Note: the PDK is modified. The flow below ran on IHP SG13G2 with a modified .lib file, in which the cells' delays, pin capacitances and power were randomly rescaled. The results are therefore not those of the original IHP SG13G2. The other PDK files (.lef, .gds, wire RC) are unchanged.

==> src/rtl/processinho_pkg.sv <==
// Shared types and constants for the processinho datapath: opcodes, FSM states,
// seven-segment table and width helpers.
package processinho_pkg;

    typedef enum logic [3:0] {
        OP_ADD  = 4'd0,
        OP_SUB  = 4'd1,
        OP_AND  = 4'd2,
        OP_OR   = 4'd3,
        OP_XOR  = 4'd4,
        OP_NOT  = 4'd5,
        OP_SHL1 = 4'd6,
        OP_SHR1 = 4'd7,
        OP_PASS = 4'd8,
        OP_INC  = 4'd9,
        OP_DEC  = 4'd10
    } opcode_t;

    typedef enum logic [1:0] {
        ST_IDLE    = 2'd0,
        ST_EXEC    = 2'd1,
        ST_CONVERT = 2'd2,
        ST_DONE    = 2'd3
    } state_t;

    localparam int OP_W          = 4;
    localparam int DEF_NUM_REGS  = 4;
    localparam int DEF_REG_SEL_W = $clog2(DEF_NUM_REGS);

    // Active-low segments, bit0=a .. bit6=g, bit7=dp (off)
    localparam logic [7:0] SEG_BLANK = 8'hFF;
    localparam logic [7:0] SEG_TABLE [10] = '{
        8'hC0, 8'hF9, 8'hA4, 8'hB0, 8'h99,
        8'h92, 8'h82, 8'hF8, 8'h80, 8'h90
    };

    function automatic longint unsigned pow10(input int unsigned n);
        longint unsigned p;
        p = 1;
        for (int unsigned i = 0; i < n; i++) begin
            p = p * 10;
        end
        return p;
    endfunction

endpackage

==> src/rtl/processinho_if.sv <==
// Operand/command and result/display bundle of processinho_core.
interface processinho_if #(
    parameter int WIDTH     = 8,
    parameter int REG_SEL_W = 2,
    parameter int DIGITS    = 3
);
    logic                   load_en;
    logic [REG_SEL_W-1:0]   load_sel;
    logic [WIDTH-1:0]       operando;
    logic                   start;
    logic [3:0]             ula_operation;
    logic [REG_SEL_W-1:0]   sel_a;
    logic [REG_SEL_W-1:0]   sel_b;
    logic [REG_SEL_W-1:0]   sel_dst;
    logic                   busy;
    logic                   done;
    logic [WIDTH:0]         result;
    logic                   neg;
    logic                   err;
    logic [8*DIGITS-1:0]    hex;

    modport master (
        output load_en, load_sel, operando, start, ula_operation, sel_a, sel_b, sel_dst,
        input  busy, done, result, neg, err, hex
    );

    modport slave (
        input  load_en, load_sel, operando, start, ula_operation, sel_a, sel_b, sel_dst,
        output busy, done, result, neg, err, hex
    );

endinterface

==> src/rtl/seg7_encoder.sv <==
// One BCD digit to active-low seven-segment pattern; blank or non-decimal input
// turns every segment off.
module seg7_encoder
    import processinho_pkg::*;
(
    input  logic [3:0] bcd,
    input  logic       blank,
    output logic [7:0] seg
);

    always_comb begin
        seg = SEG_BLANK;
        if (!blank && (bcd < 4'd10)) begin
            seg = SEG_TABLE[bcd];
        end
    end

endmodule

==> src/rtl/processinho_core.sv <==
// Register file + sequenced ULA with double-dabble display conversion.
// Optional: PROCESSINHO_LEADING_ZERO_BLANK_EN blanks leading zero digits.
module processinho_core
    import processinho_pkg::*;
#(
    parameter int WIDTH    = 8,
    parameter int NUM_REGS = 4,
    parameter int DIGITS   = 3
) (
    input logic          clock,
    input logic          reset,
    processinho_if.slave bus
);

    localparam int REG_SEL_W = $clog2(NUM_REGS);
    localparam int CNT_W     = $clog2(WIDTH + 1);
    localparam int BCD_W     = 4 * DIGITS;
    localparam longint unsigned BIN_MAX = (longint'(1) << (WIDTH + 1)) - 1;

    if (WIDTH < 2) begin : g_bad_width
        $error("processinho_core: WIDTH must be >= 2");
    end
    if ((NUM_REGS < 2) || ((1 << REG_SEL_W) != NUM_REGS)) begin : g_bad_regs
        $error("processinho_core: NUM_REGS must be a power of two >= 2");
    end
    if (pow10(DIGITS) <= BIN_MAX) begin : g_bad_digits
        $error("processinho_core: DIGITS too small for WIDTH+1 bit magnitude");
    end

    state_t                 state;
    logic [WIDTH-1:0]       rf [NUM_REGS];
    logic [3:0]             op_q;
    logic [REG_SEL_W-1:0]   a_q;
    logic [REG_SEL_W-1:0]   b_q;
    logic [REG_SEL_W-1:0]   dst_q;
    logic [WIDTH:0]         result_q;
    logic                   neg_q;
    logic                   err_q;
    logic [WIDTH:0]         sh;
    logic [BCD_W-1:0]       bcd;
    logic [CNT_W-1:0]       cnt;
    logic [BCD_W-1:0]       disp_q;

    logic [WIDTH-1:0]       opa;
    logic [WIDTH-1:0]       opb;
    logic [WIDTH:0]         r_full;
    logic [WIDTH-1:0]       rf_wdata;
    logic                   wr_en;
    logic                   neg_n;
    logic                   err_n;
    logic [BCD_W-1:0]       bcd_adj;
    logic [BCD_W-1:0]       bcd_next;
    logic [DIGITS-1:0]      blank;
    logic [8*DIGITS-1:0]    hex_w;

    assign opa = rf[a_q];
    assign opb = rf[b_q];

    // SUB writes the wrapped difference but displays the magnitude
    always_comb begin
        r_full = '0;
        wr_en  = 1'b1;
        neg_n  = 1'b0;
        err_n  = 1'b0;
        case (op_q)
            OP_ADD:  r_full = {1'b0, opa} + {1'b0, opb};
            OP_SUB: begin
                neg_n  = (opa < opb);
                r_full = {1'b0, neg_n ? (opb - opa) : (opa - opb)};
            end
            OP_AND:  r_full = {1'b0, opa & opb};
            OP_OR:   r_full = {1'b0, opa | opb};
            OP_XOR:  r_full = {1'b0, opa ^ opb};
            OP_NOT:  r_full = {1'b0, ~opa};
            OP_SHL1: r_full = {opa, 1'b0};
            OP_SHR1: r_full = {2'b00, opa[WIDTH-1:1]};
            OP_PASS: r_full = {1'b0, opa};
            OP_INC:  r_full = {1'b0, opa} + (WIDTH + 1)'(1);
            OP_DEC:  r_full = {1'b0, opa - WIDTH'(1)};
            default: begin
                wr_en = 1'b0;
                err_n = 1'b1;
            end
        endcase
        rf_wdata = (op_q == OP_SUB) ? (opa - opb) : r_full[WIDTH-1:0];
    end

    always_comb begin
        bcd_adj = '0;
        for (int unsigned i = 0; i < DIGITS; i++) begin
            bcd_adj[4*i +: 4] = (bcd[4*i +: 4] >= 4'd5) ? (bcd[4*i +: 4] + 4'd3)
                                                         : bcd[4*i +: 4];
        end
        bcd_next = {bcd_adj[BCD_W-2:0], sh[WIDTH]};
    end

    always_ff @(posedge clock or negedge reset) begin
        if (!reset) begin
            state    <= ST_IDLE;
            op_q     <= '0;
            a_q      <= '0;
            b_q      <= '0;
            dst_q    <= '0;
            result_q <= '0;
            neg_q    <= 1'b0;
            err_q    <= 1'b0;
            sh       <= '0;
            bcd      <= '0;
            cnt      <= '0;
            disp_q   <= '0;
            for (int unsigned i = 0; i < NUM_REGS; i++) begin
                rf[i] <= '0;
            end
        end else begin
            case (state)
                ST_IDLE: begin
                    if (bus.load_en) begin
                        rf[bus.load_sel] <= bus.operando;
                    end
                    if (bus.start) begin
                        op_q  <= bus.ula_operation;
                        a_q   <= bus.sel_a;
                        b_q   <= bus.sel_b;
                        dst_q <= bus.sel_dst;
                        state <= ST_EXEC;
                    end
                end
                ST_EXEC: begin
                    if (wr_en) begin
                        rf[dst_q] <= rf_wdata;
                    end
                    result_q <= r_full;
                    neg_q    <= neg_n;
                    err_q    <= err_n;
                    sh       <= r_full;
                    bcd      <= '0;
                    cnt      <= '0;
                    state    <= ST_CONVERT;
                end
                ST_CONVERT: begin
                    bcd <= bcd_next;
                    sh  <= {sh[WIDTH-1:0], 1'b0};
                    cnt <= cnt + CNT_W'(1);
                    // Display registers take the final shift directly so hex never sees partial values
                    if (cnt == CNT_W'(WIDTH)) begin
                        disp_q <= bcd_next;
                        state  <= ST_DONE;
                    end
                end
                ST_DONE: state <= ST_IDLE;
                default: state <= ST_IDLE;
            endcase
        end
    end

`ifdef PROCESSINHO_LEADING_ZERO_BLANK_EN
    always_comb begin
        logic lead;
        lead  = 1'b1;
        blank = '0;
        for (int unsigned k = 1; k < DIGITS; k++) begin
            lead               = lead & (disp_q[4*(DIGITS-k) +: 4] == 4'd0);
            blank[DIGITS-k]    = lead;
        end
    end
`else
    assign blank = '0;
`endif

    for (genvar g = 0; g < DIGITS; g++) begin : g_digit
        seg7_encoder u_seg (
            .bcd   (disp_q[4*g +: 4]),
            .blank (blank[g]),
            .seg   (hex_w[8*g +: 8])
        );
    end

    assign bus.busy   = (state != ST_IDLE);
    assign bus.done   = (state == ST_DONE);
    assign bus.result = result_q;
    assign bus.neg    = neg_q;
    assign bus.err    = err_q;
    assign bus.hex    = hex_w;

endmodule

==> src/flat_wrapper.sv <==
// flat-port wrapper written by rule: the top's interface ports become plain ports
module processinho_core_flat import processinho_pkg::*;
#(
    parameter int WIDTH    = 8,
    parameter int NUM_REGS = 4,
    parameter int DIGITS   = 3
)
  (clock, reset, bus_load_en, bus_load_sel, bus_operando, bus_start, bus_ula_operation, bus_sel_a, bus_sel_b, bus_sel_dst, bus_busy, bus_done, bus_result, bus_neg, bus_err, bus_hex);
  processinho_if #(.WIDTH(WIDTH), .REG_SEL_W((2)), .DIGITS(DIGITS)) bus_i ();
  input logic clock;
  input logic reset;
  input wire logic [$bits(bus_i.load_en)-1:0] bus_load_en;
  input wire logic [$bits(bus_i.load_sel)-1:0] bus_load_sel;
  input wire logic [$bits(bus_i.operando)-1:0] bus_operando;
  input wire logic [$bits(bus_i.start)-1:0] bus_start;
  input wire logic [$bits(bus_i.ula_operation)-1:0] bus_ula_operation;
  input wire logic [$bits(bus_i.sel_a)-1:0] bus_sel_a;
  input wire logic [$bits(bus_i.sel_b)-1:0] bus_sel_b;
  input wire logic [$bits(bus_i.sel_dst)-1:0] bus_sel_dst;
  output wire logic [$bits(bus_i.busy)-1:0] bus_busy;
  output wire logic [$bits(bus_i.done)-1:0] bus_done;
  output wire logic [$bits(bus_i.result)-1:0] bus_result;
  output wire logic [$bits(bus_i.neg)-1:0] bus_neg;
  output wire logic [$bits(bus_i.err)-1:0] bus_err;
  output wire logic [$bits(bus_i.hex)-1:0] bus_hex;
  assign bus_i.load_en = bus_load_en;
  assign bus_i.load_sel = bus_load_sel;
  assign bus_i.operando = bus_operando;
  assign bus_i.start = bus_start;
  assign bus_i.ula_operation = bus_ula_operation;
  assign bus_i.sel_a = bus_sel_a;
  assign bus_i.sel_b = bus_sel_b;
  assign bus_i.sel_dst = bus_sel_dst;
  assign bus_busy = bus_i.busy;
  assign bus_done = bus_i.done;
  assign bus_result = bus_i.result;
  assign bus_neg = bus_i.neg;
  assign bus_err = bus_i.err;
  assign bus_hex = bus_i.hex;
  processinho_core #(.WIDTH(WIDTH), .NUM_REGS(NUM_REGS), .DIGITS(DIGITS)) u_core (.clock(clock), .reset(reset), .bus(bus_i));
endmodule
==> config.mk <==
export PLATFORM = ihp-sg13g2
export DESIGN_NAME = processinho_core_flat
export DESIGN_NICKNAME = d
export VERILOG_FILES = /design/src/rtl/processinho_pkg.sv /design/src/rtl/processinho_if.sv /design/src/rtl/seg7_encoder.sv /design/src/rtl/processinho_core.sv /design/src/flat_wrapper.sv
export SDC_FILE = /design/constraint.sdc
export NUM_CORES = 1
export LEC_CHECK = 0
export ABC_AREA = 1
export BUFFER_PORTS_ARGS = -buffer_cell sg13g2_buf_2
export CORE_AREA = 22 22 250 162
export CTS_CLUSTER_SIZE = 5
export DETAILED_ROUTE_END_ITERATION = 16
export DIE_AREA = 0 0 272 184
export GPL_TIMING_DRIVEN = 0
export LIB_FILES = /design/modified/sg13g2_stdcell_typ_1p20V_25C.lib
export SLEW_MARGIN = 20
export SYNTH_ARGS = -nofsm -noshare
export SYNTH_HDL_FRONTEND = slang
export SYNTH_SLANG_ARGS = --single-unit
==> constraint.sdc <==
create_clock -name clock -period 3 [get_ports clock]
set_clock_uncertainty 0.05 [all_clocks]
set_input_delay 0.15 -clock clock [delete_from_list [all_inputs] [get_ports clock]]
set_output_delay 0.15 -clock clock [all_outputs]
set_load 0.05 [all_outputs]
==> ihp-sg13g2_excerpts/config.mk <==
# Excerpt of ihp-sg13g2/config.mk
# A value set with ?= is a default, which the design's own settings replace.
export DONT_USE_CELLS += \
sg13g2_lgcp_1 \
sg13g2_sighold \
sg13g2_slgcp_1 \
sg13g2_dfrbp_2
export IO_PLACER_V ?= Metal2
export IO_PLACER_H ?= Metal3
export MIN_ROUTING_LAYER    ?= Metal2
export MAX_ROUTING_LAYER    ?= Metal5
==> ihp-sg13g2_excerpts/tech.lef <==
# Excerpt of ihp-sg13g2/lef/sg13g2_tech.lef
LAYER Metal1
  TYPE ROUTING ;
  DIRECTION HORIZONTAL ;
  PITCH 0.42 ;
  WIDTH 0.16 ;
END Metal1
LAYER Metal2
  TYPE ROUTING ;
  DIRECTION VERTICAL ;
  PITCH 0.48 ;
  WIDTH 0.20 ;
END Metal2
LAYER Metal3
  TYPE ROUTING ;
  DIRECTION HORIZONTAL ;
  PITCH 0.42 ;
  WIDTH 0.20 ;
END Metal3
LAYER Metal4
  TYPE ROUTING ;
  DIRECTION VERTICAL ;
  PITCH 0.48 ;
  WIDTH 0.20 ;
END Metal4
LAYER Metal5
  TYPE ROUTING ;
  DIRECTION HORIZONTAL ;
  PITCH 0.42 ;
  WIDTH 0.20 ;
END Metal5
# Excerpt of ihp-sg13g2/lef/sg13g2_stdcell.lef
SITE CoreSite
  CLASS CORE ;
  SIZE 0.48 BY 3.78 ;
END CoreSite
==> ihp-sg13g2_excerpts/setRC.tcl <==
# Excerpt of ihp-sg13g2/setRC.tcl
# kohm/um and pF/um, for estimates until the routed wires are extracted.
set_layer_rc -layer Metal2 -resistance 2.53519E-03 -capacitance 1.69121E-04
set_layer_rc -layer Metal3 -resistance 1.54329E-03 -capacitance 1.82832E-04
set_layer_rc -layer Metal4 -resistance 6.31424E-04 -capacitance 1.66454E-04
set_layer_rc -layer Metal5 -resistance 6.84051E-04 -capacitance 8.57431E-05
set_wire_rc -signal -resistance 2.07259E-03 -capacitance 1.73072E-04
set_wire_rc -clock -resistance 2.48603E-03 -capacitance 1.44812E-04
==> ihp-sg13g2_excerpts/modified/cells.lib <==
/* Modified .lib (not the original IHP SG13G2 values) */
/* An excerpt, not the whole library; the values are the modified ones that the flow read. Cells:
   for some kinds of gate, the type with the most instances after synthesis (run 1). Some cells of
   the worst setup path after layout (run 1) are included. Delay tables are given for some arcs of
   that path, cut to the rows and columns near its slews and loads. Of an arc's conditions, only
   those that set its delay on the path are kept. Further tables are examples, with their first few
   index points only. Other cells, attributes and tables are omitted. */
/* /design/modified/sg13g2_stdcell_typ_1p20V_25C.lib (modified) */
library (sg13g2_stdcell_typ_1p20V_25C) {
  delay_model : table_lookup;
  capacitive_load_unit (1,pf);
  leakage_power_unit : "1pW";
  time_unit : "1ns";
  voltage_unit : "1V";
  nom_voltage : 1.2;
  power_lut_template (POWER_7x7ds1) {
    variable_1 : input_transition_time;
    variable_2 : total_output_net_capacitance;
  }
  lu_table_template (TIMING_DELAY_7x7ds1) {
    variable_1 : input_net_transition;
    variable_2 : total_output_net_capacitance;
  }
  power_lut_template (passive_POWER_7x1ds1) {
    variable_1 : input_transition_time;
  }
  cell (sg13g2_a21oi_1) {
    area : 9.072;
    cell_leakage_power : 202.624;
    pin (Y) {
      direction : "output";
      function : "!((A1*A2)+B1)";
      max_capacitance : 0.3;
      internal_power () {
        related_pin : "B1";
        rise_power (POWER_7x7ds1) {
          index_1 ("0.0186, 0.0966, 0.174");
          index_2 ("0.001, 0.0234");
          values ( \
            "0.0014772, 0.00177194", \
            "0.00143805, 0.00160801", \
            "0.00153949, 0.00155758" \
          );
        }
      }
    }
    pin (A1) {
      direction : "input";
      capacitance : 0.00217002;
    }
    pin (A2) {
      direction : "input";
      capacitance : 0.00219563;
    }
    pin (B1) {
      direction : "input";
      capacitance : 0.00207237;
    }
  }
  cell (sg13g2_a22oi_1) {
    area : 10.8486;
    pin (Y) {
      direction : "output";
      function : "!((A1*A2)+(B1*B2))";
      max_capacitance : 0.3;
      timing () {
        related_pin : "B1";
        timing_sense : negative_unate;
        timing_type : combinational;
        when : "(A1 * !A2)";
        cell_rise (TIMING_DELAY_7x7ds1) {
          index_1 ("0.0186, 0.0966, 0.174");
          index_2 ("0.001, 0.0234");
          values ( \
            "0.0718354, 0.238499", \
            "0.110368, 0.283786", \
            "0.136651, 0.327139" \
          );
        }
      }
    }
    pin (A1) {
      direction : "input";
      capacitance : 0.0022346;
    }
    pin (A2) {
      direction : "input";
      capacitance : 0.0022289;
    }
    pin (B1) {
      direction : "input";
      capacitance : 0.00218727;
    }
    pin (B2) {
      direction : "input";
      capacitance : 0.00217108;
    }
  }
  cell (sg13g2_and2_1) {
    area : 9.072;
    cell_leakage_power : 253.202;
    pin (X) {
      direction : "output";
      function : "(A*B)";
      max_capacitance : 0.3;
      timing () {
        related_pin : "A";
        timing_sense : positive_unate;
        timing_type : combinational;
        cell_rise (TIMING_DELAY_7x7ds1) {
          index_1 ("0.0186, 0.0966");
          index_2 ("0.001, 0.0234");
          values ( \
            "0.119998, 0.244498", \
            "0.178262, 0.304523" \
          );
        }
      }
    }
    pin (A) {
      direction : "input";
      capacitance : 0.00244086;
    }
    pin (B) {
      direction : "input";
      capacitance : 0.00243468;
    }
  }
  cell (sg13g2_buf_1) {
    area : 7.2576;
    cell_leakage_power : 204.086;
    pin (X) {
      direction : "output";
      function : "A";
      max_capacitance : 0.3;
    }
    pin (A) {
      direction : "input";
      capacitance : 0.00194652;
    }
  }
  cell (sg13g2_buf_8) {
    area : 23.5872;
    pin (X) {
      direction : "output";
      function : "A";
      max_capacitance : 2.4;
      timing () {
        related_pin : "A";
        timing_sense : positive_unate;
        timing_type : combinational;
        cell_rise (TIMING_DELAY_7x7ds1) {
          index_1 ("0.0186, 0.0966, 0.174, 0.3294, 0.6408");
          index_2 ("0.001, 0.1872, 0.312");
          values ( \
            "0.106154, 0.244551, 0.327898", \
            "0.177989, 0.318621, 0.401685", \
            "0.224724, 0.369086, 0.451972", \
            "0.292304, 0.445145, 0.52736", \
            "0.38548, 0.556478, 0.637357" \
          );
        }
      }
    }
    pin (A) {
      direction : "input";
      capacitance : 0.00736657;
    }
  }
  cell (sg13g2_dfrbpq_1) {
    area : 48.9888;
    cell_leakage_power : 908.718;
    pin (Q) {
      direction : "output";
      function : "IQ";
      max_capacitance : 0.3;
    }
    pin (CLK) {
      direction : "input";
      capacitance : 0.00249271;
      internal_power () {
        rise_power (passive_POWER_7x1ds1) {
          index_1 ("0.0186, 0.0966, 0.174");
          values ( \
            "0.00983165, 0.00948784, 0.00951134" \
          );
        }
      }
    }
    pin (D) {
      direction : "input";
      capacitance : 0.00127766;
    }
    pin (RESET_B) {
      direction : "input";
      capacitance : 0.00457799;
    }
    ff (IQ,IQN) {
      clear : "RESET_B'";
      clocked_on : "CLK";
      next_state : "D";
    }
  }
  cell (sg13g2_dfrbpq_2) {
    area : 50.8032;
    pin (Q) {
      direction : "output";
      function : "IQ";
      max_capacitance : 0.6;
      timing () {
        related_pin : "CLK";
        timing_sense : non_unate;
        timing_type : rising_edge;
        cell_rise (TIMING_DELAY_7x7ds1) {
          index_1 ("0.0186, 0.0966");
          index_2 ("0.001, 0.0468, 0.078");
          values ( \
            "0.164129, 0.23446, 0.277148", \
            "0.200927, 0.271249, 0.313905" \
          );
        }
      }
    }
    pin (CLK) {
      direction : "input";
      capacitance : 0.00250115;
    }
    pin (D) {
      direction : "input";
      capacitance : 0.00128095;
    }
    pin (RESET_B) {
      direction : "input";
      capacitance : 0.00461765;
    }
    ff (IQ,IQN) {
      clear : "RESET_B'";
      clocked_on : "CLK";
      next_state : "D";
    }
  }
  cell (sg13g2_inv_1) {
    area : 5.4432;
    cell_leakage_power : 105.845;
    pin (Y) {
      direction : "output";
      function : "!(A)";
      max_capacitance : 0.3;
      internal_power () {
        related_pin : "A";
        rise_power (POWER_7x7ds1) {
          index_1 ("0.0186, 0.0966");
          index_2 ("0.001, 0.0234, 0.039");
          values ( \
            "0.00142727, 0.00183538, 0.00182977", \
            "0.00142684, 0.0016082, 0.00168026" \
          );
        }
      }
    }
    pin (A) {
      direction : "input";
      capacitance : 0.00263805;
    }
  }
  cell (sg13g2_inv_2) {
    area : 7.2576;
    pin (Y) {
      direction : "output";
      function : "!(A)";
      max_capacitance : 0.6;
      timing () {
        related_pin : "A";
        timing_sense : negative_unate;
        timing_type : combinational;
        cell_fall (TIMING_DELAY_7x7ds1) {
          index_1 ("0.0186, 0.0966, 0.174, 0.3294");
          index_2 ("0.001, 0.0468, 0.078");
          values ( \
            "0.0198982, 0.0824169, 0.122079", \
            "0.0393508, 0.134836, 0.178296", \
            "0.0494065, 0.173868, 0.224954", \
            "0.0620227, 0.232157, 0.297865" \
          );
        }
      }
    }
    pin (A) {
      direction : "input";
      capacitance : 0.00522089;
    }
  }
  cell (sg13g2_nand2_1) {
    area : 7.2576;
    cell_leakage_power : 204.739;
    pin (Y) {
      direction : "output";
      function : "!(A*B)";
      max_capacitance : 0.3;
      timing () {
        related_pin : "B";
        timing_sense : negative_unate;
        timing_type : combinational;
        cell_fall (TIMING_DELAY_7x7ds1) {
          index_1 ("0.0186, 0.0966, 0.174");
          index_2 ("0.001, 0.0234, 0.039");
          values ( \
            "0.0620578, 0.22687, 0.33959", \
            "0.105659, 0.292156, 0.406265", \
            "0.130929, 0.347555, 0.467284" \
          );
        }
      }
    }
    pin (A) {
      direction : "input";
      capacitance : 0.00242418;
    }
    pin (B) {
      direction : "input";
      capacitance : 0.00250162;
    }
  }
  cell (sg13g2_nor2_1) {
    area : 7.2576;
    cell_leakage_power : 196.529;
    pin (Y) {
      direction : "output";
      function : "!(A+B)";
      max_capacitance : 0.3;
    }
    pin (A) {
      direction : "input";
      capacitance : 0.00255417;
    }
    pin (B) {
      direction : "input";
      capacitance : 0.00245201;
    }
  }
  cell (sg13g2_nor2_2) {
    area : 10.8864;
    pin (Y) {
      direction : "output";
      function : "!(A+B)";
      max_capacitance : 0.3;
      timing () {
        related_pin : "B";
        timing_sense : negative_unate;
        timing_type : combinational;
        cell_fall (TIMING_DELAY_7x7ds1) {
          index_1 ("0.0966, 0.174");
          index_2 ("0.001, 0.0234");
          values ( \
            "0.0664493, 0.149726", \
            "0.0835607, 0.194126" \
          );
        }
      }
    }
    pin (A) {
      direction : "input";
      capacitance : 0.00487479;
    }
    pin (B) {
      direction : "input";
      capacitance : 0.00470763;
    }
  }
  cell (sg13g2_o21ai_1) {
    area : 9.072;
    cell_leakage_power : 246.948;
    pin (Y) {
      direction : "output";
      function : "!((A1+A2)*B1)";
      max_capacitance : 0.3;
      timing () {
        related_pin : "A1";
        timing_sense : negative_unate;
        timing_type : combinational;
        cell_rise (TIMING_DELAY_7x7ds1) {
          index_1 ("0.0186, 0.0966, 0.174");
          index_2 ("0.001, 0.0234");
          values ( \
            "0.117641, 0.393584", \
            "0.167813, 0.450616", \
            "0.200436, 0.499426" \
          );
        }
      }
    }
    pin (A1) {
      direction : "input";
      capacitance : 0.00323669;
    }
    pin (A2) {
      direction : "input";
      capacitance : 0.00320698;
    }
    pin (B1) {
      direction : "input";
      capacitance : 0.00308124;
    }
  }
  cell (sg13g2_or3_1) {
    area : 12.7008;
    cell_leakage_power : 252.381;
    pin (X) {
      direction : "output";
      function : "(A+B+C)";
      max_capacitance : 0.3;
      timing () {
        related_pin : "A";
        timing_sense : positive_unate;
        timing_type : combinational;
        cell_rise (TIMING_DELAY_7x7ds1) {
          index_1 ("0.0186, 0.0966, 0.174");
          index_2 ("0.001, 0.0234, 0.039");
          values ( \
            "0.106518, 0.218125, 0.290247", \
            "0.173979, 0.286237, 0.358293", \
            "0.219844, 0.333904, 0.405897" \
          );
        }
      }
    }
    pin (A) {
      direction : "input";
      capacitance : 0.00189379;
    }
    pin (B) {
      direction : "input";
      capacitance : 0.00184517;
    }
    pin (C) {
      direction : "input";
      capacitance : 0.00175425;
    }
  }
  cell (sg13g2_tiehi) {
    area : 7.2576;
    cell_leakage_power : 91.1638;
    pin (L_HI) {
      direction : "output";
      function : "1";
    }
  }
  cell (sg13g2_xnor2_1) {
    area : 14.5152;
    cell_leakage_power : 438.226;
    pin (Y) {
      direction : "output";
      function : "!(A^B)";
      max_capacitance : 0.3;
      timing () {
        related_pin : "A";
        timing_sense : non_unate;
        timing_type : combinational;
        cell_rise (TIMING_DELAY_7x7ds1) {
          index_1 ("0.0186, 0.0966");
          index_2 ("0.001, 0.0234, 0.039");
          values ( \
            "0.0930173, 0.31877, 0.472553", \
            "0.140114, 0.373777, 0.528183" \
          );
        }
      }
    }
    pin (A) {
      direction : "input";
      capacitance : 0.00522826;
    }
    pin (B) {
      direction : "input";
      capacitance : 0.00473213;
    }
  }
}
The following results are with the modified .lib, not the original.
Use of the excerpt's cells after synthesis (run 1):

Cells by type
* inv_1: number 220, area 1197.5 µm²
* a21oi_1: number 153, area 1388.0 µm²
* nor2_1: number 130, area 943.5 µm²
* dfrbpq_1: number 92, area 4507.0 µm²
* nand2_1: number 80, area 580.6 µm²
* a22oi_1: number 64, area 694.3 µm²
* o21ai_1: number 56, area 508.0 µm²
* xnor2_1: number 21, area 304.8 µm²
* buf_1: number 17, area 123.4 µm²
* inv_2: number 12, area 87.1 µm²
* buf_8: number 8, area 188.7 µm²
* nor2_2: number 7, area 76.2 µm²
* and2_1: number 3, area 27.2 µm²
* or3_1: number 1, area 12.7 µm²
* tiehi: number 1, area 7.3 µm²
* types not in the excerpt (18): number 139, area 1634.8 µm²
* all cells: number 1004, area 12281.1 µm²

Slew, load and delay along the final worst setup path (run 1):

With extracted wires. A load is pins plus wire; the timer also models wire resistance, so a delay can differ from the table's value at that load.

* path type: register to register
* launch clock arrival: 0.5757 ns

Arcs
* dfrbpq_2: timing arc CLK -> Q, edge in and out rise -> rise, wire delay to the input 0.0000 ns, input transition 0.0644 ns, fanout 3, load capacitance 0.0246 pF, cell delay 0.2217 ns, arrival at the output 0.7974 ns
* buf_8: timing arc A -> X, edge in and out rise -> rise, wire delay to the input 0.0003 ns, input transition 0.0602 ns, fanout 3, load capacitance 0.0319 pF, cell delay 0.1675 ns, arrival at the output 0.9652 ns
* buf_16: timing arc A -> X, edge in and out rise -> rise, wire delay to the input 0.0004 ns, input transition 0.0574 ns, fanout 8, load capacitance 0.0412 pF, cell delay 0.1570 ns, arrival at the output 1.1227 ns
* nand2_1: timing arc B -> Y, edge in and out rise -> fall, wire delay to the input 0.0010 ns, input transition 0.0484 ns, fanout 1, load capacitance 0.0041 pF, cell delay 0.1028 ns, arrival at the output 1.2265 ns
* a22oi_1: timing arc B1 -> Y, edge in and out fall -> rise, wire delay to the input 0.0000 ns, input transition 0.0709 ns, fanout 1, load capacitance 0.0228 pF, cell delay 0.2636 ns, arrival at the output 1.4901 ns
* buf_8: timing arc A -> X, edge in and out rise -> rise, wire delay to the input 0.0007 ns, input transition 0.2786 ns, fanout 4, load capacitance 0.0310 pF, cell delay 0.2942 ns, arrival at the output 1.7851 ns
* inv_2: timing arc A -> Y, edge in and out rise -> fall, wire delay to the input 0.0008 ns, input transition 0.0756 ns, fanout 5, load capacitance 0.0216 pF, cell delay 0.0729 ns, arrival at the output 1.8588 ns
* nor2_2: timing arc A -> Y, edge in and out fall -> rise, wire delay to the input 0.0002 ns, input transition 0.0558 ns, fanout 3, load capacitance 0.0227 pF, cell delay 0.2036 ns, arrival at the output 2.0625 ns
* a21oi_2: timing arc B1 -> Y, edge in and out rise -> fall, wire delay to the input 0.0005 ns, input transition 0.1996 ns, fanout 3, load capacitance 0.0164 pF, cell delay 0.1122 ns, arrival at the output 2.1752 ns
* a21oi_2: timing arc A2 -> Y, edge in and out fall -> rise, wire delay to the input 0.0001 ns, input transition 0.0950 ns, fanout 2, load capacitance 0.0127 pF, cell delay 0.1434 ns, arrival at the output 2.3186 ns
* inv_2: timing arc A -> Y, edge in and out rise -> fall, wire delay to the input 0.0002 ns, input transition 0.1084 ns, fanout 1, load capacitance 0.0066 pF, cell delay 0.0530 ns, arrival at the output 2.3718 ns
* a21oi_2: timing arc A1 -> Y, edge in and out fall -> rise, wire delay to the input 0.0001 ns, input transition 0.0351 ns, fanout 2, load capacitance 0.0118 pF, cell delay 0.1012 ns, arrival at the output 2.4731 ns
* inv_2: timing arc A -> Y, edge in and out rise -> fall, wire delay to the input 0.0001 ns, input transition 0.1101 ns, fanout 1, load capacitance 0.0050 pF, cell delay 0.0499 ns, arrival at the output 2.5231 ns
* a21oi_2: timing arc A2 -> Y, edge in and out fall -> rise, wire delay to the input 0.0000 ns, input transition 0.0331 ns, fanout 2, load capacitance 0.0108 pF, cell delay 0.1074 ns, arrival at the output 2.6306 ns
* nor2_2: timing arc B -> Y, edge in and out rise -> fall, wire delay to the input 0.0001 ns, input transition 0.1072 ns, fanout 2, load capacitance 0.0087 pF, cell delay 0.0986 ns, arrival at the output 2.7293 ns
* nor2_2: timing arc B -> Y, edge in and out fall -> rise, wire delay to the input 0.0001 ns, input transition 0.0862 ns, fanout 3, load capacitance 0.0159 pF, cell delay 0.1754 ns, arrival at the output 2.9048 ns
* nand2_2: timing arc A -> Y, edge in and out rise -> fall, wire delay to the input 0.0002 ns, input transition 0.1538 ns, fanout 5, load capacitance 0.0344 pF, cell delay 0.2808 ns, arrival at the output 3.1857 ns
* inv_4: timing arc A -> Y, edge in and out fall -> rise, wire delay to the input 0.0005 ns, input transition 0.4124 ns, fanout 4, load capacitance 0.0261 pF, cell delay 0.1126 ns, arrival at the output 3.2989 ns
* a21oi_2: timing arc A2 -> Y, edge in and out rise -> fall, wire delay to the input 0.0002 ns, input transition 0.1005 ns, fanout 1, load capacitance 0.0074 pF, cell delay 0.1066 ns, arrival at the output 3.4057 ns
* a21oi_2: timing arc A2 -> Y, edge in and out fall -> rise, wire delay to the input 0.0001 ns, input transition 0.1096 ns, fanout 1, load capacitance 0.0127 pF, cell delay 0.1482 ns, arrival at the output 3.5540 ns
* inv_2: timing arc A -> Y, edge in and out rise -> fall, wire delay to the input 0.0002 ns, input transition 0.1215 ns, fanout 2, load capacitance 0.0165 pF, cell delay 0.0779 ns, arrival at the output 3.6321 ns
* nand2_2: timing arc A -> Y, edge in and out fall -> rise, wire delay to the input 0.0002 ns, input transition 0.0553 ns, fanout 1, load capacitance 0.0029 pF, cell delay 0.0572 ns, arrival at the output 3.6896 ns

* data arrival time: 3.6896 ns
* data required time: 3.4119 ns
* setup slack: -0.2777 ns

The following results are with the modified .lib, not the original.
==> results of run 1 <==
-- worst max-delay path: cells and delay by family (launching register included) --
kind	cells	cell delay [ps]
AOI/OAI and AO/OA	7	980
buffers and inverters	8	980
DFF	1	220
and+or+nand+nor	6	920
-- final timing paths --
| kind | endpoint | startpoint | slack, ps |
|---|---|---|---|
| max | u_core.sh[7] | u_core.a_q[0] | -280 |
| min | u_core.rf[11] | bus_operando[3] | 20 |
| max reg2reg | u_core.sh[7] | u_core.a_q[0] | -280 |
| min reg2reg | u_core.cnt[0] | u_core.cnt[0] | 270 |
| max in group asynchronous | u_core.sh[7] | reset | 1400 |
| min in group asynchronous | u_core.disp_q[7] | reset | 240 |
-- what timing repair did --
action,CTS,global route
pin swaps,41,36
hold buffers,15,0
endpoints found under the setup margin,51,56
setup buffers,68,24
hold endpoints to repair,16,0
gates resized for setup,111,74
cloned,0,0
-- metrics by stage --
stage | setup TNS [ps] | hold slack [ps] | worst slack [ps]
after floorplan | 0 | 195 | 323
after global placement | -8700 | 244 | -424
after detailed placement | -47380 | 244 | -1250
after CTS | -3870 | 0.676 | -180
after global routing | -15180 | 5.72 | -464
final | -6070 | 17.0 | -278
-- cells in the mapped netlist (all sizes together) --
master	count	area share
o21ai	56	0.041
and2	3	0.0022
a21o	9	0.0093
xor2	6	0.0071
a221oi	9	0.011
nand3	10	0.0074
a21oi	170	0.13
a22oi	64	0.057
nand2	97	0.062
nand2b	13	0.010
dfrbpq	92	0.37
inv	238	0.11
nor2	137	0.083
tiehi	1	0.00059
buf	37	0.041
or3	1	0.0010
nor2b	20	0.016
nor3	16	0.013
xnor2	21	0.025
nor4	4	0.0035
-- cell type report --
type / instances / area, um2 / share of cell area
Inverter: 238 / 1420 / 0.0906
Tie cell: 3 / 21.8 / 0.00139
Clock buffer: 17 / 749 / 0.0480
Buffer: 31 / 448 / 0.0287
Clock inverter: 4 / 21.8 / 0.00139
Multi-Input combinational cell: 636 / 6320 / 0.405
Timing Repair Buffer: 203 / 2130 / 0.136
Sequential cell: 92 / 4510 / 0.289
-- registers in the layout, indices dropped and copies added, names as in the netlist --
signal,flops
u_core.op_q,4
u_core.a_q,2
u_core.state,2
u_core.bcd,12
u_core.bus.result,9
u_core.b_q,2
u_core.cnt,4
u_core.bus.neg,1
u_core.rf,32
u_core.bus.err,1
u_core.disp_q,12
u_core.dst_q,2
u_core.sh,9
-- kinds of logic after synthesis --
kind of cell	after synthesis
compound gates	308
xor+xnor	27
buf+inv	275
flops	92
other cells	1
simple gates	301
-- per-layer routing --
layer   vias to the layer above  part of all wire  track usage
Metal2                     3259              0.43        0.170
Metal5                        -            0.0043      0.00138
Metal4                       10             0.039     0.000787
Metal3                      224              0.53        0.169
Metal1                     3720                 -            -
==> metrics, run 1 <==
gpl congestion 0.497; clock buffer depth 2; filler instances 1,838; maximum single-stage delay on the critical path 290 ps; latest clock arrival within the worst-skew pair 590 ps; fraction of final layout cells with drive strength greater than 1 0.246; critical path capture point type register; post-synthesis cell count 1,004; Worst Tran Pin Value 830 ps; CP dominant cell by count sg13g2_a21oi_2; number of vias in the routed layout 7,213; horizontal die dimension 272 um; number of max-capacitance violations reported 0; Startpoint Class register; number of nets in the final layout 1,246; final hold violation count 0; filler-free cell count of the finished design 1,224; Tap Cells 0; Setup WS post-layout -278 ps; wire length the detailed router placed on Metal2 14.0 mm; antenna-violating nets left 0; path class of the lowest-slack min-delay path in2reg; die area 50,000 um2; setup violation total in the final timing report 45; violations in the final reports max-fanout violations, negative setup slack; number of H-tree levels 4; I/O Pins 61; share of the synthesized netlist area taken by xor and xnor gates 0.0319; floorplan row count 36; number of global-route vias before repair 7,276; share of cell area taken by muxes after synthesis 0; initial standard-cell utilization of the core 0.397; post-synthesis compound-gate area fraction 0.251; height of the chip 184 um; clock tree sinks 92; port bufs 57; max-fanout violation count 1; post-synthesis cell area 12,300 um2; total placed cells including tap cells 1,108; Critical-path top delay cell sg13g2_buf_8; first-pass GRT wire length 48.9 mm; DR WL Metal4 1.26 mm; average via count per standard cell 5.89; critical path required time 3410 ps; post-placement cell area 13,100 um2; overall overflow remaining after global route 0; wire length on Metal3 17.4 mm; fraction of the mapped netlist area in simple logic gates 0.198; finished layout cell area 15,600 um2; HPWL reported at the end of detailed placement 24.8 mm; fraction of the yosys area taken by sequential cells 0.367; leading cell type in the layout, fill and taps excluded sg13g2_inv_1; depth of the worst register-to-register path 21; Detailed Route WL 32.8 mm; clock tree from TritonCTS built; outcome finished with violations; antenna violations before repair 0; DRC marker count from the first detailed-route iteration 463; total track usage 0.0856; total of warnings raised by yosys 1; maximum clock frequency 305 MHz; number of distinct standard cells referenced by the synthesized netlist 33; main combinational cell family by area after synthesis compound AO/OA/AOI/OAI gates; unrepaired setup endpoints after global routing true; first drt pass iteration count 4; min cycle time layout 3280 ps; largest net degree at the start of global routing 17; Inserted Diodes 0; number of buffers inserted during clock tree synthesis 17; number of remaining DRC errors 0; average footprint of a synthesized cell 12.2 um2; routed wire length per instance 26.8 um; Min-Delay Path Depth 4; max-slew headroom at the worst pin 0.669; share of the clock period used by the worst path after layout 1.09; placeable core region 31,000 um2; highest-count cells in the layout ignoring fill and taps 200 x sg13g2_inv_1, 126 x sg13g2_a21oi_1, 121 x sg13g2_buf_1; area growth from synthesis to layout 27.2%; root buffer cell sg13g2_buf_8; Util after Layout 0.505; maximum fanout along the worst path 8; crit path kind reg2reg; crit path DAT 3690 ps; series of cell instances along the critical path buf_8 -> buf_16 -> nand2_1 -> a22oi_1 -> buf_8 -> inv_2 -> nor2_2 -> a21oi_2 -> a21oi_2 -> inv_2 -> a21oi_2 -> inv_2 -> a21oi_2 -> nor2_2 -> nor2_2 -> nand2_2 -> inv_4 -> a21oi_2 -> a21oi_2 -> inv_2 -> nand2_2; clock slew seen by the registers of the worst setup and hold paths 70 ps; number of flip-flops and latches in the synthesized netlist 92; max-slew violation count 0
Power of run 1 is not shown: default switching activity piles up to over one toggle a cycle in this logic, so the estimate is an artifact.
==> run 2: changes to the inputs <==
--- a/config.mk
+++ b/config.mk
@@ -7,13 +7,14 @@
 export LEC_CHECK = 0
 export ABC_AREA = 1
 export BUFFER_PORTS_ARGS = -buffer_cell sg13g2_buf_2
-export CORE_AREA = 22 22 250 162
+export CORE_AREA = 22 22 258 167
 export CTS_CLUSTER_SIZE = 5
 export DETAILED_ROUTE_END_ITERATION = 16
-export DIE_AREA = 0 0 272 184
+export DIE_AREA = 0 0 280 189
 export GPL_TIMING_DRIVEN = 0
 export LIB_FILES = /design/modified/sg13g2_stdcell_typ_1p20V_25C.lib
 export SLEW_MARGIN = 20
 export SYNTH_ARGS = -nofsm -noshare
 export SYNTH_HDL_FRONTEND = slang
+export SYNTH_HIERARCHICAL = 1
 export SYNTH_SLANG_ARGS = --single-unit
The following results are with the modified .lib, not the original.
==> run 2 against run 1 <==
- the flow still finishes with violations (max-fanout violations, negative setup slack)
- critical path type unchanged
- critical endpoint is now u_core/sh[5]
- critical path depth is 1 lower
- sequential share of layout area is 1.5 points lower
- largest cell class unchanged
- maximum frequency is 4.0% lower
- count of clock-buffer cells in the layout stayed put
- first-iteration DRC count is 0.65% higher
==> metrics, run 2 <==
clock buffer depth 2 (unchanged); number of buffers inserted during clock tree synthesis 17 (unchanged); area growth from synthesis to layout 24.7%; floorplan row count 38 (+5.6%); final hold violation count 0 (unchanged); number of flip-flops and latches in the synthesized netlist 92 (unchanged); Setup WS post-layout -413 ps (-135 ps); CP dominant cell by count sg13g2_nand2_2; largest net degree at the start of global routing 17 (unchanged); max-slew headroom at the worst pin 0.749 (+0.0801); top_reg_cell synth sg13g2_dfrbpq_1; root buffer cell sg13g2_buf_8; port bufs 57 (unchanged); registers with the highest flip-flop counts u_core/rf: 32 flops, u_core/bcd: 12 flops, u_core/disp_q: 12 flops; dominant cells by area after synthesis sg13g2_dfrbpq_1 34%, sg13g2_a21oi_1 12%, sg13g2_inv_1 9.2%; register bank with the most flops u_core/rf; first-pass GRT wire length 50.8 mm (+3.9%); Worst Tran Pin Value 629 ps (-201 ps); share of the clock period used by the worst path after layout 1.14 (+0.0450); total of warnings raised by yosys 7 (+6); clock slew seen by the registers of the worst setup and hold paths 70 ps (about the same); number of max-capacitance violations reported 0 (unchanged); highest-count cells in the layout ignoring fill and taps 208 x sg13g2_inv_1, 142 x sg13g2_a21oi_1, 113 x sg13g2_buf_1; Tap Cells 0 (unchanged); crit path DAT 3840 ps (+150 ps); Startpoint Class register; series of cell instances along the critical path buf_16 -> buf_16 -> buf_16 -> buf_16 -> o21ai_1 -> nand2_2 -> nor2_2 -> nor2_2 -> nand2_2 -> a21oi_2 -> a21oi_2 -> inv_2 -> a21oi_2 -> nand2_2 -> buf_1 -> nand2_2 -> nand2_2 -> a21oi_2 -> a221oi_1 -> inv_1; DRC marker count from the first detailed-route iteration 466 (+0.65%); die area 52,900 um2 (+5.7%); finished layout cell area 16,500 um2 (+5.4%); Synth top area share 0.341 (-0.0256); leading cell type in the layout, fill and taps excluded sg13g2_inv_1; post-synthesis cell count 1,066 (+6.2%); filler-free cell count of the finished design 1,288 (+5.2%); violations in the final reports max-fanout violations, negative setup slack; post-synthesis cell area 13,200 um2 (+7.5%); crit path kind reg2reg; I/O Pins 61 (unchanged); HPWL reported at the end of detailed placement 26.3 mm (+6.0%); clock tree from TritonCTS built; gpl congestion 0.512 (+2.9%); Inserted Diodes 0 (unchanged); flip-flop count of the largest register, all copies and words added 32 (unchanged); Hold Slack 54.1 ps (+37.1 ps); critical path required time 3430 ps (+20 ps); post-placement cell area 14,100 um2 (+7.4%); unrepaired setup endpoints after global routing true; overall overflow remaining after global route 0 (unchanged); max-fanout violation count 1 (unchanged); clock tree sinks 92 (unchanged); average via count per standard cell 5.85 (-0.77%); first drt pass iteration count 5 (+1); list of most frequent post-synthesis cells 222 x sg13g2_inv_1, 168 x sg13g2_a21oi_1, 112 x sg13g2_nor2_1, 98 x sg13g2_nand2_1, 92 x sg13g2_dfrbpq_1; latest clock arrival within the worst-skew pair 590 ps (about the same); antenna violations before repair 0 (unchanged); max-slew violation count 0 (unchanged); path class of the lowest-slack min-delay path in2reg; maximum single-stage delay on the critical path 300 ps (about the same); average footprint of a synthesized cell 12.4 um2 (+1.3%); fraction of final layout cells with drive strength greater than 1 0.253 (+0.00719); total track usage 0.0844 (-0.00125); horizontal die dimension 280 um (+2.9%); total placed cells including tap cells 1,177 (+6.2%); top-count cell post-synth sg13g2_inv_1; Detailed Route WL 34.2 mm (+4.3%); placeable core region 33,900 um2 (+9.3%); height of the chip 189 um (+2.7%); antenna-violating nets left 0 (unchanged); critical path capture point type register; post-synth top area cell sg13g2_dfrbpq_1; number of distinct standard cells referenced by the synthesized netlist 37 (+12%); Util after Layout 0.486 (-0.0182); fraction of the yosys area taken by sequential cells 0.341 (-0.0256); outcome finished with violations; routed wire length per instance 26.6 um (-0.89%); number of nets in the final layout 1,310 (+5.1%); number of remaining DRC errors 0 (unchanged); setup violation total in the final timing report 33 (-27%); number of H-tree levels 4 (unchanged); initial standard-cell utilization of the core 0.390 (-0.00667); number of global-route vias before repair 7,565 (+4.0%); maximum fanout along the worst path 7 (-1); Critical-path top delay cell sg13g2_nand2_2; maximum clock frequency 293 MHz (-4.0%); number of vias in the routed layout 7,532 (+4.4%); min cycle time layout 3410 ps (+135 ps)
[run 2: cell types whose count changed after synthesis, sizes merged, moves of 10 or more]
cell	change
a22oi	-10
inv	+15
nand2	+28
a21oi	+20
[run 2: worst max-delay path, delay by kind of cell (launching register included)]
kind            cells  cell delay, ps
buf+inv             7            1010
flops               1             240
compound gates      6             850
simple gates        7            1150
[run 2: repair_timing]
item | CTS | global route
cloned | 0 | 0
setup buffers | 67 | 18
resized for setup | 99 | 58
hold endpoints to repair | 22 | 0
pin swaps | 45 | 36
setup endpoints to repair | 51 | 51
hold buffers | 19 | 0
[run 2: final timing paths]
| check | from | end | slack [ps] | cells after the start |
|---|---|---|---|---|
| worst min-delay path | bus_operando[1] | u_core/rf[25] | 50 | 4 |
| min in group asynchronous | reset | u_core/sh[3] | 310 | 2 |
| max in group asynchronous | reset | u_core/rf[23] | 1210 | 5 |
| worst max-delay path | u_core/b_q[0] | u_core/sh[5] | -410 | 20 |
| worst min register to register | u_core/cnt[3] | u_core/cnt[3] | 270 | 1 |
| worst max register to register | u_core/b_q[0] | u_core/sh[5] | -410 | 20 |
[run 2: cell families after synthesis]
kind of cell / after synthesis / synth area share
other cells: 4 / 0.00220
xor+xnor: 23 / 0.0253
flops: 92 / 0.341
mux: 1 / 0.00137
buf+inv: 295 / 0.174
compound gates: 317 / 0.242
simple gates: 334 / 0.214
[run 2: area by class of cell]
class                      instances  area, um2
buffer                            35        651
clock buffer                      17        749
clock inverter                     4       21.8
fill                            2013      17400
inverter                         253       1550
multi-input combinational        675       6670
sequential                        92       4510
tie                                9       65.3
timing repair buffer             203       2240
[run 2: per-stage QoR]
step | setup TNS, ps | worst slack [ps]
after floorplan | 0 | 326
after global placement | -2580 | -293
after detailed placement | -50870 | -1450
after CTS | -4330 | -246
after global routing | -14840 | -560
final | -8910 | -413
[run 2: metal layers]
| metal | GRT usage | vias up | routed length, um | share of wire |
|---|---|---|---|---|
| Metal1 | - | 3892 | - | - |
| Metal3 | 0.164 | 246 | 17900 | 0.52 |
| Metal2 | 0.172 | 3386 | 15100 | 0.44 |
| Metal5 | 0.000786 | - | 51 | 0.0015 |
| Metal4 | 0.000976 | 8 | 1220 | 0.036 |
Power of run 2 is left out for the same reason.
==> run 3: changes to the inputs <==
--- a/config.mk
+++ b/config.mk
@@ -7,12 +7,15 @@
 export LEC_CHECK = 0
 export ABC_AREA = 1
 export BUFFER_PORTS_ARGS = -buffer_cell sg13g2_buf_2
+export CELL_PAD_IN_SITES_DETAIL_PLACEMENT = 0
+export CELL_PAD_IN_SITES_GLOBAL_PLACEMENT = 1
 export CORE_AREA = 22 22 258 167
 export CTS_CLUSTER_SIZE = 5
 export DETAILED_ROUTE_END_ITERATION = 16
 export DIE_AREA = 0 0 280 189
 export GPL_TIMING_DRIVEN = 0
 export LIB_FILES = /design/modified/sg13g2_stdcell_typ_1p20V_25C.lib
+export PLACE_DENSITY_LB_ADDON = 0.1
 export SLEW_MARGIN = 20
 export SYNTH_ARGS = -nofsm -noshare
 export SYNTH_HDL_FRONTEND = slang
The following results are with the modified .lib, not the original.
==> run 3 against run 2 <==
- the flow still finishes with violations (max-fanout violations, negative setup slack)
- final cell count up 0.23%
- largest cell class unchanged
- sequential share of layout area is 0.073 points lower
- register-to-register slack improved by 100 ps
- core utilization rose by 0.15 points
- final area rose by 0.31%
- routed wire length rose by 6.6%
==> metrics, run 3 (synthesis gave the netlist of run 2 again) <==
max-slew violation count 0 (unchanged); overall overflow remaining after global route 0 (unchanged); crit path kind reg2reg; share of the clock period used by the worst path after layout 1.10 (-0.0340); Critical-path top delay cell sg13g2_nand2_2; finished layout cell area 16,500 um2 (+0.31%); number of max-capacitance violations reported 0 (unchanged); filler-free cell count of the finished design 1,291 (+0.23%); wire length on Metal3 21.1 mm (+18%); Detailed Route WL 36.5 mm (+6.6%); antenna-violating nets left 0 (unchanged); register bank with the most flops u_core/rf; outcome finished with violations; fraction of final layout cells with drive strength greater than 1 0.256 (+0.00328); placeable core region 33,900 um2 (unchanged); HPWL reported at the end of detailed placement 28.7 mm (+9.2%); latest clock arrival within the worst-skew pair 600 ps (about the same); largest net degree at the start of global routing 17 (unchanged); total placed cells including tap cells 1,177 (unchanged); max-fanout violation count 1 (unchanged); area growth from synthesis to layout 25.1%; series of cell instances along the critical path buf_16 -> buf_16 -> buf_16 -> buf_16 -> o21ai_1 -> nand2_2 -> buf_8 -> buf_1 -> a22oi_1 -> nand2_1 -> nor2_1 -> o21ai_1 -> a221oi_1 -> nand2_2 -> a22oi_1 -> o21ai_1; horizontal die dimension 280 um (unchanged); Worst Tran Pin Value 594 ps (-35.1 ps); number of nets in the final layout 1,313 (+0.23%); leading cell type in the layout, fill and taps excluded sg13g2_inv_1; die area 52,900 um2 (unchanged); violations in the final reports max-fanout violations, negative setup slack; Startpoint Class register; setup violation total in the final timing report 31 (-6.1%); Tap Cells 0 (unchanged); critical path required time 3420 ps (about the same); maximum clock frequency 302 MHz (+3.1%); height of the chip 189 um (unchanged); CP dominant cell by count sg13g2_buf_16; clock buffer depth 2 (unchanged); post-placement cell area 14,100 um2 (unchanged); maximum single-stage delay on the critical path 350 ps (+50 ps); critical path capture point type register; Inserted Diodes 0 (unchanged); cell family contributing the most delay on the critical path buffers and inverters; initial standard-cell utilization of the core 0.390 (unchanged); highest-count cells in the layout ignoring fill and taps 207 x sg13g2_inv_1, 142 x sg13g2_a21oi_1, 111 x sg13g2_buf_1; Hold Slack 36.2 ps (-17.9 ps); DRC marker count from the first detailed-route iteration 312 (-33%); maximum fanout along the worst path 7 (unchanged); first drt pass iteration count 5 (unchanged); antenna violations before repair 0 (unchanged); port bufs 57 (unchanged); clock tree from TritonCTS built; flip-flop count of the largest register, all copies and words added 32 (unchanged); gpl congestion 0.497 (-2.9%); wire length the detailed router placed on Metal2 14.6 mm (-2.9%); top metal layer carrying routed signals Metal5; total track usage 0.0914 (+0.00700); average via count per standard cell 5.77 (-1.4%); root buffer cell sg13g2_buf_8; I/O Pins 61 (unchanged); number of vias in the routed layout 7,444 (-1.2%); DR WL Metal4 658 um (-46%); crit path DAT 3730 ps (-110 ps); buffering stage count on the worst path with inverters included 6 (-1); clock slew seen by the registers of the worst setup and hold paths 70 ps (about the same); first-pass GRT wire length 54.1 mm (+6.5%); Setup WS post-layout -311 ps (+102 ps); unrepaired setup endpoints after global routing true; routed wire length per instance 28.3 um (+6.3%); floorplan row count 38 (unchanged); final hold violation count 0 (unchanged); registers with the highest flip-flop counts u_core/rf: 32 flops, u_core/bcd: 12 flops, u_core/disp_q: 12 flops; number of global-route vias before repair 7,806 (+3.2%); number of remaining DRC errors 0 (unchanged); max-slew headroom at the worst pin 0.763 (+0.0140); path class of the lowest-slack min-delay path in2reg; clock tree sinks 92 (unchanged); number of buffers inserted during clock tree synthesis 17 (unchanged); number of H-tree levels 4 (unchanged); min cycle time layout 3310 ps (-102 ps)
[run 3: cell types whose count changed in the layout (fill, tap and decap cells not counted), sizes merged]
| cell | before | now |
|---|---|---|
| buf | 236 | 239 |
[run 3: area by class of cell]
class	count	area [um2]
clock inverter	4	21.8
sequential	92	4510
inverter	253	1560
fill	2104	17300
buffer	35	639
clock buffer	17	749
multi-input combinational	675	6670
tie	9	65.3
timing repair buffer	206	2300
[run 3: per-stage QoR]
| stage | setup WS (ps) | util | setup TNS (ps) |
|---|---|---|---|
| floorplan | 326 | - | 0 |
| global placement | -478 | 0.406 | -7010 |
| detailed placement | -1740 | 0.417 | -66620 |
| CTS | -272 | 0.475 | -4770 |
| global route | -529 | 0.488 | -14090 |
| finish | -311 | 0.488 | -6860 |
[run 3: worst min-delay path, stage by stage]
cell and delay, ps:
sg13g2_buf_2 110, sg13g2_nor2b_1 170, sg13g2_a21oi_1 140, sg13g2_a22oi_1 90
[run 3: worst paths after layout]
kind	start	endpoint	slack, ps	cells past startpoint
hold reg to reg	u_core/cnt[3]	u_core/cnt[3]	250	1
setup reg to reg	u_core/a_q[0]	u_core/rf[5]	-310	16
hold / removal	bus_operando[3]	u_core/rf[27]	40	4
min in group asynchronous	reset	u_core/cnt[0]	400	3
setup / recovery	u_core/a_q[0]	u_core/rf[5]	-310	16
max in group asynchronous	reset	u_core/rf[18]	1230	5
[run 3: metal layers]
layer / GRT usage / vias up
Metal5: 0.000721 / -
Metal4: 0.000651 / 8
Metal3: 0.196 / 147
Metal2: 0.164 / 3395
Metal1: - / 3894
[run 3: what timing repair did]
| item | CTS | global route |
|---|---|---|
| gates resized for setup | 103 | 57 |
| hold endpoints to repair | 25 | 0 |
| setup endpoints to repair | 51 | 51 |
| hold buffers | 19 | 0 |
| pin swaps | 45 | 39 |
| setup buffers | 58 | 25 |
Power of run 3 is left out for the same reason.
